## config.mk

```make
export PLATFORM = ihp-sg13g2
export DESIGN_NAME = tc_byteen_timer
export DESIGN_NICKNAME = d
export VERILOG_FILES = /design/src/rtl/tc_byteen_timer.sv
export SDC_FILE = /design/constraint.sdc
export NUM_CORES = 1
export LEC_CHECK = 0
export ABC_AREA = 1
export BUFFER_PORTS_ARGS = -buffer_cell sg13g2_buf_2
export CAP_MARGIN = 20
export CORE_AREA = 22 22 197 200
export CTS_CLUSTER_DIAMETER = 150
export CTS_CLUSTER_SIZE = 4
export DETAILED_ROUTE_END_ITERATION = 12
export DIE_AREA = 0 0 219 222
export PLACE_DENSITY = 0.46
export RECOVER_POWER = 25
export REMOVE_ABC_BUFFERS = 1
export SLEW_MARGIN = 5
export SYNTH_ARGS = -nofsm -noshare
export SYNTH_HDL_FRONTEND = slang
export SYNTH_SLANG_ARGS = --single-unit
```

## constraint.sdc

```tcl
create_clock -name clk -period 4.1 [get_ports clk]
set_input_delay 0.615 -clock clk [delete_from_list [all_inputs] [get_ports clk]]
set_output_delay 0.615 -clock clk [all_outputs]
set_load 0.02 [all_outputs]
```

## src/rtl/tc_byteen_timer.sv

```systemverilog
// Memory-mapped down-counting timer with byte-lane writes and a CP0 interrupt request.
// Registers: CTRL (IM/Mode/Enable), PRESET, COUNT (read-only), and a reserved slot.
module tc_byteen_timer #(
  parameter logic [31:0] BASE_ADDR = 32'h0000_7F00
) (
  input  logic        clk,
  input  logic        reset,
  input  logic [31:0] addr,
  input  logic        we,
  input  logic [3:0]  byteen,
  input  logic [31:0] wdata,
  output logic [31:0] rdata,
  output logic        irq
);

  typedef enum logic [1:0] {
    IDLE = 2'd0,
    LOAD = 2'd1,
    CNT  = 2'd2,
    INT  = 2'd3
  } state_t;

  state_t      state;
  logic [3:0]  ctrl;
  logic [31:0] preset;
  logic [31:0] count;
  logic        irq_flag;

  logic        hit;
  logic [1:0]  offset;
  logic        wr_ctrl;
  logic        wr_preset;
  logic        wr_clr;
  logic        addr_unused;

  assign hit         = (addr[31:4] == BASE_ADDR[31:4]);
  assign offset      = addr[3:2];
  assign addr_unused = ^addr[1:0];

  // CTRL only accepts the low lane; any CTRL or PRESET access drops a pending flag.
  assign wr_ctrl   = we && hit && (offset == 2'd0) && byteen[0];
  assign wr_preset = we && hit && (offset == 2'd1);
  assign wr_clr    = we && hit && ((offset == 2'd0) || (offset == 2'd1));

  function automatic logic [31:0] merge_bytes(input logic [31:0] old_w,
                                              input logic [31:0] new_w,
                                              input logic [3:0]  be);
    logic [31:0] r;
    r = old_w;
    for (int i = 0; i < 4; i++) begin
      if (be[i]) r[8*i +: 8] = new_w[8*i +: 8];
    end
    return r;
  endfunction

  always_ff @(posedge clk) begin
    if (reset) begin
      state    <= IDLE;
      ctrl     <= 4'd0;
      preset   <= 32'd0;
      count    <= 32'd0;
      irq_flag <= 1'b0;
    end else begin
      // A CPU write to CTRL overrides the one-shot Enable clear from INT.
      if (wr_ctrl) begin
        ctrl <= wdata[3:0];
      end else if ((state == INT) && (ctrl[2:1] != 2'b01)) begin
        ctrl[0] <= 1'b0;
      end

      if (wr_preset) preset <= merge_bytes(preset, wdata, byteen);

      case (state)
        IDLE: if (ctrl[0]) state <= LOAD;
        LOAD: begin
          count <= preset;
          state <= CNT;
        end
        CNT: begin
          if (!ctrl[0]) begin
            state <= IDLE;
          end else if (count == 32'd0) begin
            state    <= INT;
            irq_flag <= 1'b1;
          end else begin
            count <= count - 32'd1;
          end
        end
        INT: begin
          if (ctrl[2:1] == 2'b01) begin
            state    <= LOAD;
            irq_flag <= 1'b0;
          end else begin
            state <= IDLE;
          end
        end
        default: state <= IDLE;
      endcase

      if (wr_clr) irq_flag <= 1'b0;
    end
  end

  always_comb begin
    rdata = 32'd0;
    if (hit) begin
      case (offset)
        2'd0:    rdata = {28'd0, ctrl};
        2'd1:    rdata = preset;
        2'd2:    rdata = count;
        default: rdata = 32'd0;
      endcase
    end
  end

  assign irq = irq_flag & ctrl[3];

endmodule
```

After elaboration in Yosys (flattened, before gate mapping)
Cells that the tools add are included.
{ "classes": {"eq_ne": 14, "n_addsub": 1, "bitwise": 1, "n_reduce_logical": 21, "n_mux": 16} }
{ "ops": {"columns": ["operator", "count"], "rows": [
  ["two-way mux 32 bit", 3],
  ["case mux 32 bit (3 select lines)", 1],
  ["case mux 32 bit (2 select lines)", 1],
  ["zero test 32 bit", 1],
  ["subtractor 32 x 1 -> 32 bit, second input constant", 1],
  ["== test 28 x 11 -> 1 bit, second input constant", 1],
  ["AND reduction 2 bit", 5],
  ["inequality test 2 bit, second input constant", 4],
  ["case mux 2 bit (4 select lines)", 1],
  ["== test 2 x 1 -> 1 bit, second input constant", 3],
  ["== test 2 bit, second input constant", 3],
  ["logical AND 1 bit", 6],
  ["two-way mux 1 bit", 6],
  ["two-way mux 2 bit", 3],
  ["nonzero test 2 bit", 3],
  ["zero test 2 bit", 2],
  ["inequality test 2 x 1 -> 1 bit, second input constant", 2],
  ["AND reduction 4 bit", 1],
  ["inequality test 3 bit, second input constant", 1],
  ["AND reduction 3 bit", 1],
  ["case mux 1 bit (2 select lines)", 1],
  ["OR reduction 2 bit", 1],
  ["AND 1 bit", 1],
  ["logical OR 1 bit", 1]
]} }
{ "word_totals": {"inputBits": 71, "regBits": 71, "wordCells": 62, "out_inout_bits": 33} }

Longest topological paths before layout
Gate-level depths: netlist of run 1.
{ "logic_depth": {"depth_word": 5, "depth_mapped": 15, "mapped_depth_nobuf": 14} }

Worst setup path after synthesis of run 1
OpenSTA, ideal clock, no wires.
{ "synth_timing": {"kind": "in2out", "start": "input addr[22]", "end": "output rdata[3]", "path_slack_ns": 2.120, "cell_stages": 6, "path_buffers": 1, "t_required_ns": 3.485, "arrival_time_ns": 1.365, "path_cell_list": "nor4_1 -> nand3_1 -> nor2_1 -> inv_1 -> buf_1 -> a21oi_1"} }
{ "synth_between": {"elab_chain_len": 2} }
{ "synth_rtl": {"columns": ["item", "line_no", "source"], "rows": [
  ["from (decl)", "8", "input logic [31:0] addr,"],
  ["== test 28 x 11 -> 1 bit", "36", "assign hit = (addr[31:4] == BASE_ADDR[31:4]);"],
  ["two-way mux 32 bit", "106", "if (hit) begin"],
  ["to (decl)", "12", "output logic [31:0] rdata,"]
]} }
No other way between the ends.

Worst setup path after layout of run 1
{ "layout_timing": {"start": "register count[0]", "end": "register count[17]"} }
{ "layout_between": {"elab_chain_len": 4, "elab_cells_between_ends": 7, "classes_between": "add/sub: 1; eq/ne: 1; mux: 3; reduce/logical: 2"} }
{ "layout_rtl": {"columns": ["item", "line_no", "source"], "rows": [
  ["from (decl)", "26", "logic [31:0] count;"],
  ["from (signal assigned)", "76", "count <= preset;"],
  ["from (signal assigned)", "86", "count <= count - 32'd1;"],
  ["subtractor 32 x 1 -> 32 bit", "86", null],
  ["two-way mux 32 bit", "82", "end else if (count == 32'd0) begin"],
  ["two-way mux 32 bit", "80", "if (!ctrl[0]) begin"],
  ["case mux 32 bit (2 select lines)", "73", "case (state)"]
]} }
Several ways; a longest one is shown, not always the timed one. The select of a mux whose other input is x is not followed.
A chain may end at the register's enable or synchronous reset.

==> impl_results.md, run 1 <==
* Hold path start: count[29]
* Fraction of layout cells with a size suffix above 1 at between 15 and 20%
* First-iteration detailed-routing DRC count at 176
* # resized after CTS at 0
* N_taps at 0
* Peak VDD IR at 0.00190 V
* Hold path depth at 2
* Final GP Congestion at 0.566
* Number of max-cap violations at 0
* WL per Instance at 24.3 um
* Fill cell count at ~2,100
* Crit path time final at 2.72 ns
* Post-CTS Hold Buffers at 0
* Number of synthesized register bits at 71
* Failing checks: max-fanout violations
* Longest Clk Path Bufs at 2
* Final hold vios at 0
* Remaining global-route overflow at 0
* Non-Filler Instances at 792
* Most frequent cells in the layout: buf_2 (100), o21ai_1 (92), inv_1 (86)
* R2r setup slk at approximately 1.4 ns
* Worst Hold Class: flop to flop
* Die width at 219 um
* Ys flop type: dfrbpq_1
* Worst Path Required at 4.28 ns
* Worst slew margin at 75.8%
* RR Startpoint: count[0]
* Initial antenna violation count at 0
* Area Overhead vs Synth at 28.2%
* Final period util at 66.3%
* GRT Util Overall at 5.41%
* Part of the Yosys area used for sequential elements at 44.4%
* Vias/cell at 5.42
* Num CTS Buffers at 17
* Post-CTS Setup Inserts at 0
* Average size of a mapped cell at 13.3 sq um
* Most common cell after layout, fill and taps aside: buf_2
* Routed WL at 19.2 mm
* Row cnt at 46
* Clock Latency Late Sink at ~0.3 ns
* Final #Nets at between 800 and 900
* Max-slew violation count at 0
* CTS tree: built
* Yosys top cell by area: dfrbpq_1
* Height of the chip at 222 um
* Warnings from Yosys at 1
* CP max FO at 8
* H-Tree Depth at 4
* Number of global-route vias before repair at 4,514
* P_leak at ~1300 nW
* Clock skew at 0.00728 ns
* Power per Cell Area at between 150 and 200 nW/um^2
* Max frequency at between 0.3 and 0.4 GHz
* Cell variety after synth at 27
* ANT cells at 0
* Type of origin of the critical path: flop
* Die ar. at 48,600 sq um
* Antenna-violating nets left at 0
* Crit. End Element: flop
* RSZ-0062 raised after global routing: false
* Post-Route Setup TNS at 0 ns
* Status: finished with violations
* WP data arrival at 2.90 ns
* Post-synth top area share at 44.4%
* Via count at 4,291
* Crit-path cells: nor2_2 > nand3_1 > nor3_2 > nand3_1 > nor3_2 > nand3_1 > nor3_2 > nand3_1 > nand2_1 > nand2_2 > buf_1 > buf_1 > buf_1 > buf_1 > o21ai_1 > a21oi_1
* Max-fanout violation count at 1
* CP max-delay cell: dfrbpq_1
* Io pins at ~100
* Worst-margin pin slew at ~0.61 ns
* PortBufs at 101
* Hold slack at 0.303 ns
* Remaining DRCs at 0
* Clock-pin slew on the worst setup and hold paths at 0.03 ns
* Cells after synthesis at 588
* Pin count of the biggest net entering global routing at 17
* Starting Density at 25.8%
* Clk root buf: buf_8
* First-pass GRT wire length at 29.6 mm
* Clock sinks at 71
* Path depth of the worst reg2reg path at 16
* Post-detail-place hpwl at 15.6 mm
* Setup Crit Path Kind: flop to flop
* Drt first pass iters at 4
* CP peak stage delay at between 0.2 and 0.25 ns
* Endpoints failing setup at 0
* Synth top area cells: dfrbpq_1 (44%), o21ai_1 (11%), a21oi_1 (9.3%)
* R2r endpoint: count[17]
* Hold Crit Endpoint: count[29]
* Core area at 30,400 sq um
* Placed insts at 766
* Syn Std Cell Area at 7840 sq um
## stage by stage
| stage | utilization, % | area [sq um] | setup WS (ns) | power, mW |
|---|---|---|---|---|
| detailed placement | 30.5 | 9260 | 1.31 | 1.00 |
| global placement | 30.5 | 9260 | 1.36 | 1.00 |
| floorplan | - | 8020 | 1.39 | 0.967 |
| global route | 33.1 | 10100 | 1.06 | 1.89 |
| finish | 33.1 | 10100 | 1.38 | 1.84 |
| CTS | 33.1 | 10100 | 1.31 | 1.85 |
## report_power, final
| part | switching, mW | total, mW | internal, mW |
|---|---|---|---|
| logic | 0.0342 | 0.0566 | 0.0224 |
| registers | 0.000000000204 | 0.938 | 0.938 |
| clock network | 0.253 | 0.844 | 0.590 |
| total | 0.287 | 1.84 | 1.55 |
## synthesized netlist by cell type, types with 3 or more instances
cell,instances
dfrbpq_1,71
nand3_1,22
nor3_1,6
nand4_1,6
nor3_2,3
nor2_1,61
inv_1,77
nand3b_1,3
buf_4,4
a22oi_1,32
buf_1,30
a21oi_1,80
nor2b_1,11
o21ai_1,92
nand2_1,53
nand2b_1,12
nor4_1,11
## kinds of logic (layout without fill, tap and decap cells)
group                  after synthesis  count (layout)  synth area share [%]
buffers and inverters              114             248                  9.58
XOR/XNOR                             4               4                 0.740
AND/OR/NAND/NOR                    193             193                  20.7
AO/OA/AOI/OAI                      205             205                  24.5
other                                1              71                0.0925
flip-flops                          71              71                  44.4
## layout make-up
cell class / instances / area (sq um) / share of cell area [%]
multi-input cells: 402 / 3610 / 35.9
clock buffers: 17 / 749 / 7.45
repair buffers: 145 / 1230 / 12.3
tie cells: 71 / 515 / 5.13
clock inverters: 9 / 49.0 / 0.487
inverters: 77 / 419 / 4.17
flip-flops and latches: 71 / 3480 / 34.6
## layer usage
layer,up-vias,GRT usage (%),routed length [um]
Metal1,2376,-,-
Metal2,1888,13.3,10400
Metal3,27,8.83,8710
Metal4,0,0,125
Metal5,-,0,0
## flip-flops by register name, summed over array words and instances, names as in the netlist
register	cells
ctrl	4
preset	32
state	2
count	32
irq_flag	1
## how the worst max path moves through the flow
stage             start   endpoint  slack [ns]  cells after the start
4_1_cts        count[0]  count[19]        1.31                     16
2_1_floorplan  state[1]  count[18]        1.39                     10
3_3_place_gp   count[0]  count[17]        1.36                     16
5_1_grt        count[0]  count[16]        1.06                     16
3_5_place_dp   count[0]  count[20]        1.31                     16
6_report       count[0]  count[17]        1.38                     16
## worst max-delay path, delay by kind of cell (launching register included)
family	cells	cell delay, ns
AOI/OAI and AO/OA	2	0.15
DFF	1	0.24
buffers and inverters	4	0.62
and+or+nand+nor	10	1.59
(Power assumes the default switching activity.)
==> inputs of run 2 (changes only) <==
==> constraint.sdc (replaced) <==
create_clock -name clk -period 2.8 [get_ports clk]
set_input_delay 0.42 -clock clk [delete_from_list [all_inputs] [get_ports clk]]
set_output_delay 0.42 -clock clk [all_outputs]
set_load 0.02 [all_outputs]
==> run 2 against run 1 <==
  * The flow still finishes with violations (max-fanout violations)
  * First-iteration DRC count up 23%
  * Via count up 2.9%
  * Hold slack worse by 0.018 ns
  * Global-route usage up 0.12 points
  * Clock power up 47%
  * Core utilization up 0.19 points
==> impl_results.md, run 2 (synthesis results as in run 1) <==
* Starting Density at 25.8%
* Height of the chip at about 220 um
* Final hold vios at 0
* First-pass GRT wire length at 30.4 mm
* CP dominant cell by count: nand3_1
* Number of max-cap violations at 0
* Fraction of layout cells with a size suffix above 1 at 15.3%
* Max frequency at ~0.43 GHz
* WP data arrival at around 2.5 ns
* Area Overhead vs Synth at 28.9%
* First-iteration detailed-routing DRC count at about 220
* P_leak at 1290 nW
* Setup Crit Path Kind: flop to flop
* Remaining global-route overflow at 0
* Max-fanout violation count at 1
* Final GP Congestion at 0.567
* Number of global-route vias before repair at 4,689
* Dpl cell area at 9320 sq um
* Total power at 2.70 mW
* Worst Path Required at 2.98 ns
* Worst slew margin at around three quarters
* ANT cells at 0
* Clock sinks at between 70 and 80
* Final #Nets at 864
* Post-detail-place hpwl at between 15 and 20 mm
* RSZ-0062 raised after global routing: false
* Die width at 219 um
* Cell Int Power at 2.27 mW
* CTS tree: built
* Row cnt at 46
* PortBufs at 101
* NetSw at 0.426 mW
* Num CTS Buffers at 17
* Switching Fraction at 15.8%
* GRT Util Overall at 5.53%
* Non-Filler Instances at 800
* CP max FO at 8
* Sequential Power Share at 50.9%
* N_taps at 0
* Status: finished with violations
* Clock skew at 0.00771 ns
* Endpoints failing setup at 0
* Antenna-violating nets left at 0
* Clk pwr share at 46.0%
* Post-Route Setup TNS at 0 ns
* Most frequent cells in the layout: buf_2 (100), o21ai_1 (92), inv_1 (86)
* Io pins at 104
* Crit path time final at between 2 and 2.5 ns
* Vias/cell at 5.52
* Core area at 30,400 sq um
* Placed insts at 774
* Clock-pin slew on the worst setup and hold paths at about 0.03 ns
* Remaining DRCs at 0
* Pin count of the biggest net entering global routing at 17
* Longest Clk Path Bufs at 2
* H-Tree Depth at 4
* Combinational share of power at 3.1%
* CP peak stage delay at approximately 0.23 ns
* Crit. End Element: flop
* Power per Cell Area at between 200 and 300 nW/um^2
* Final instance area at between 10,000 and 15,000 sq um
* Clk root buf: buf_8
* Most common cell after layout, fill and taps aside: buf_2
* WL per Instance at 24.3 um
* Post-CTS Setup Inserts at 0
* Crit-path cells: nor2_2 > nand3_1 > nor3_2 > nand3_1 > nor3_2 > nand3_1 > nor3_2 > nand3_1 > nand2_1 > nand2_2 > buf_1 > buf_1 > o21ai_1 > a21oi_1
* Worst Hold Class: input port to flop
* Failing checks: max-fanout violations
* # resized after CTS at 0
* Type of origin of the critical path: flop
* Initial antenna violation count at 0
* Drt first pass iters at 4
* Clock Latency Late Sink at 0.30 ns
* Via count at 4,415
* Post-CTS Hold Buffers at 0
* Peak VDD IR at between 0.005 and 0.006 V
* CP max-delay cell: dfrbpq_1
* Die ar. at 48,600 sq um
* Max-slew violation count at 0
* Worst-margin pin slew at 0.654 ns
* Final period util at between 80% and 90%
* Routed WL at 19.5 mm
* Largest registers in the final layout: count x32, preset x32, ctrl x4
## run 2: stage by stage
| step | setup WS [ns] | util (%) | hold WS (ns) |
|---|---|---|---|
| 3_5_place_dp | 0.375 | 30.7 | 0.300 |
| 4_1_cts | 0.363 | 33.3 | 0.269 |
| 3_3_place_gp | 0.428 | 30.7 | 0.294 |
| 6_report | 0.454 | 33.3 | 0.285 |
| 5_1_grt | 0.0545 | 33.3 | 0.260 |
| 2_1_floorplan | 0.0888 | - | 0.262 |
## run 2: final timing paths
path	from	endpoint	slack, ns	cells after the start
worst max-delay path	count[0]	count[5]	0.45	14
worst min-delay path	wdata[11]	preset[11]	0.28	3
worst max register to register	count[0]	count[5]	0.45	14
worst min register to register	preset[4]	preset[4]	0.30	2
## run 2: power by group through the flow
| stage | combinational [mW] | clock, mW | sequential (mW) |
|---|---|---|---|
| floorplan | 0.0304 | 0 | 1.39 |
| global placement | 0.0822 | 0 | 1.39 |
| detailed placement | 0.0834 | 0 | 1.39 |
| CTS | 0.0836 | 1.26 | 1.37 |
| global route | 0.0950 | 1.31 | 1.37 |
| finish | 0.0844 | 1.24 | 1.37 |
## run 2: worst max-delay path: cells and delay by family, from the launching register on
kind	cells	cell delay, ns
simple gates	10	1.47
buf+inv	2	0.34
flops	1	0.23
compound gates	2	0.18
## run 2: metal layers
| layer | wire length (um) | GRT usage, % | vias up |
|---|---|---|---|
| Metal2 | 10300 | 13.2 | 1983 |
| Metal1 | - | - | 2393 |
| Metal5 | 1 | 0 | - |
| Metal3 | 9060 | 9.32 | 37 |
| Metal4 | 140 | 0 | 2 |
## run 2: layout make-up
| class | instances | area [sq um] |
|---|---|---|
| Inverter | 77 | 419 |
| Timing Repair Buffer | 153 | 1290 |
| Multi-Input combinational cell | 402 | 3610 |
| Sequential cell | 71 | 3480 |
| Tie cell | 71 | 515 |
| Clock buffer | 17 | 749 |
| Clock inverter | 9 | 49.0 |
| Fill cell | 2096 | 20300 |
==> inputs of run 3 (changes only) <==
--- a/config.mk
+++ b/config.mk
@@ -5,15 +5,15 @@
 export SDC_FILE = /design/constraint.sdc
 export NUM_CORES = 1
 export LEC_CHECK = 0
-export ABC_AREA = 1
+export ABC_AREA = 0
 export BUFFER_PORTS_ARGS = -buffer_cell sg13g2_buf_2
 export CAP_MARGIN = 20
-export CORE_AREA = 22 22 197 200
+export CORE_AREA = 22 22 205 208
 export CTS_CLUSTER_DIAMETER = 150
 export CTS_CLUSTER_SIZE = 4
 export DETAILED_ROUTE_END_ITERATION = 12
-export DIE_AREA = 0 0 219 222
-export PLACE_DENSITY = 0.46
+export DIE_AREA = 0 0 227 230
+export PLACE_DENSITY = 0.47
 export RECOVER_POWER = 25
 export REMOVE_ABC_BUFFERS = 1
 export SLEW_MARGIN = 5
==> constraint.sdc (replaced) <==
create_clock -name clk -period 1.9 [get_ports clk]
set_input_delay 0.285 -clock clk [delete_from_list [all_inputs] [get_ports clk]]
set_output_delay 0.285 -clock clk [all_outputs]
set_load 0.02 [all_outputs]
==> run 3 against run 2 <==
  * The flow still finishes with violations (max-fanout violations)
  * Non-clock buffer count increased by 15
  * Core utilization down 1.8 points
  * Hold slack worse by 0.13 ns
  * Area after synthesis up 8.7%
  * Via count down 2.3%
  * Sequential power grew 48%
  * Largest power group unchanged
==> impl_results.md, run 3 <==
* P_leak at 1490 nW
* Number of max-cap violations at 0
* Fill cell count at 2,344
* Synth top cells by count: dfrbpq_1 (71), nand2_1 (65), nor2_1 (61)
* Worst Hold Class: input port to flop
* Clock skew at ~0.0033 ns
* Ys flop type: dfrbpq_1
* Cell Int Power at 3.35 mW
* CP max-delay cell: or4_1
* Max-slew violation count at 0
* Synth top area cells: dfrbpq_1 (41%), mux2_1 (6.6%), o21ai_1 (6.0%)
* ANT cells at 0
* Max frequency at 0.595 GHz
* Metal3 Use GR at 9.66%
* Remaining global-route overflow at 0
* Post-Route Setup TNS at 0 ns
* Clock sinks at 71
* Power per Cell Area at between 300 and 400 nW/um^2
* Most frequent cells in the layout: buf_2 (104), dfrbpq_1 (71), tiehi (71)
* Post-synth top area share at 40.8%
* PortBufs at approximately 100
* Endpoints failing setup at 0
* Clk pwr share at around 46%
* Longest Clk Path Bufs at 2
* Die ar. at 52,200 sq um
* Dpl cell area at 9860 sq um
* GRT Util Overall at 5.43%
* Via count at around 4,300
* # resized after CTS at 0
* Most common cell after layout, fill and taps aside: buf_2
* Clk root buf: buf_8
* CP max FO at 8
* Final GP Congestion at 0.571
* Worst slew margin at between 80% and 90%
* Setup Crit Path Kind: input port to output pin
* Routed WL at 20.8 mm
* Final hold vios at 0
* Fraction of layout cells with a size suffix above 1 at between 10% and 20%
* Largest registers in the final layout: count x32, preset x32, ctrl x4
* Crit path time final at between 1.5 and 2 ns
* Fin util at a little under a third
* H-Tree Depth at 4
* WL per Instance at roughly 27 um
* Vias/cell at 5.52
* Top Family by Delay on Critical Path: simple AND/OR/NAND/NOR gates
* Cells after synthesis at 567
* Sequential Power Share at just over 50%
* Worst Path Required at 1.62 ns
* Yosys top cell by area: dfrbpq_1
* First-iteration detailed-routing DRC count at 158
* Average size of a mapped cell at between 15 and 20 sq um
* Number of global-route vias before repair at roughly 4,500
* R2r setup slk at 0.30 ns
* Hold slack at 0.159 ns
* Worst-margin pin slew at approximately 0.36 ns
* Crit-path cells: buf_2 > nor4_1 > nand3_1 > or4_1 > buf_1 > buf_1 > nor2_1 > buf_2
* Max-fanout violation count at 1
* Pin count of the biggest net entering global routing at 17
* Worst path bufs/invs at 4
* Final period util at 88.4%
* Starting Density at 25.2%
* Count leader, synth: dfrbpq_1
* Failing checks: max-fanout violations
* Die width at 227 um
* Clock-pin slew on the worst setup and hold paths at approximately 0.030 ns
* CTS tree: built
* Switching Fraction at 15.6%
* Cell variety after synth at 34
* Combinational share of power at under 10%
* RSZ-0062 raised after global routing: false
* Post-CTS Hold Buffers at 0
* Final instance area at 10,700 sq um
* GR Metal4 Demand/Resource at 0%
* Final #Nets at 846
* Status: finished with violations
* Num CTS Buffers at 17
* NetSw at 0.618 mW
* Io pins at ~100
* Post-detail-place hpwl at between 15 and 20 mm
* Peak VDD IR at around 0.0053 V
* Crit. End Element: output pin
* WP data arrival at 1.39 ns
* CP peak stage delay at about 0.20 ns
* Remaining DRCs at 0
* Area Overhead vs Synth at 24.9%
* N_taps at 0
* First-pass GRT wire length at approximately 31 mm
* Initial antenna violation count at 0
* Syn Std Cell Area at 8530 sq um
* Core area at roughly 34,000 sq um
* Clock Latency Late Sink at 0.30 ns
* Type of origin of the critical path: input port
* Antenna-violating nets left at 0
* Number of synthesized register bits at 71
* Drt first pass iters at 4
* Part of the Yosys area used for sequential elements at between 40% and 50%
* Busiest grt layer: Metal2
* Height of the chip at 230 um
* Grt Metal2 use at between 10 and 15%
* Warnings from Yosys at 1
* Row cnt at between 40 and 50
* Post-CTS Setup Inserts at 0
[run 3: worst min-delay path, stage by stage]
cell	delay (ns)
buf_2	0.06
nand2_1	0.03
a21oi_1	0.05
[run 3: power by group through the flow]
stage                     Combinational, mW  Sequential [mW]  Clock, mW
after detailed placement              0.116             2.05          0
after floorplan                      0.0330             2.04          0
after CTS                             0.116             2.03       1.86
after global routing                  0.130             2.03       1.93
final                                 0.116             2.03       1.82
after global placement                0.115             2.05          0
[run 3: cell families (layout without fill, tap and decap cells)]
| kind of cell | after synthesis | count (layout) | synth area share, % |
|---|---|---|---|
| muxes | 31 | 31 | 6.60 |
| AOI/OAI and AO/OA | 157 | 157 | 19.5 |
| DFF | 71 | 71 | 40.8 |
| buffers and inverters | 57 | 202 | 7.49 |
| other | 1 | 71 | 0.0851 |
| and+or+nand+nor | 250 | 250 | 25.6 |
[run 3: worst paths after layout]
| check | depth (start not counted) | end | from |
|---|---|---|---|
| max | 8 | rdata[6] | addr[31] |
| min | 3 | preset[4] | wdata[4] |
| max reg2reg | 7 | count[7] | count[20] |
| min reg2reg | 2 | preset[2] | preset[2] |
[run 3: area by class of cell]
cell class / instances / area (sq um) / share of cell area (%)
flip-flops and latches: 71 / 3480 / 32.6
inverters: 8 / 43.5 / 0.409
repair buffers: 168 / 1420 / 13.3
clock buffers: 17 / 749 / 7.03
tie cells: 71 / 515 / 4.84
clock inverters: 9 / 49.0 / 0.460
multi-input cells: 438 / 4410 / 41.3
[run 3: per-stage QoR]
| step | cells | power, mW | setup slack (ns) |
|---|---|---|---|
| 2_1_floorplan | 588 | 2.08 | -0.122 |
| 3_3_place_gp | 756 | 2.16 | 0.185 |
| 3_5_place_dp | 756 | 2.16 | 0.164 |
| 4_1_cts | 782 | 4.01 | 0.197 |
| 5_1_grt | 782 | 4.09 | 0.0746 |
| 6_report | 782 | 3.97 | 0.220 |
[run 3: routing by layer]
| metal | wire length [um] | up-vias |
|---|---|---|
| Metal5 | 0 | - |
| Metal2 | 10400 | 1904 |
| Metal3 | 10200 | 22 |
| Metal4 | 181 | 0 |
| Metal1 | - | 2388 |
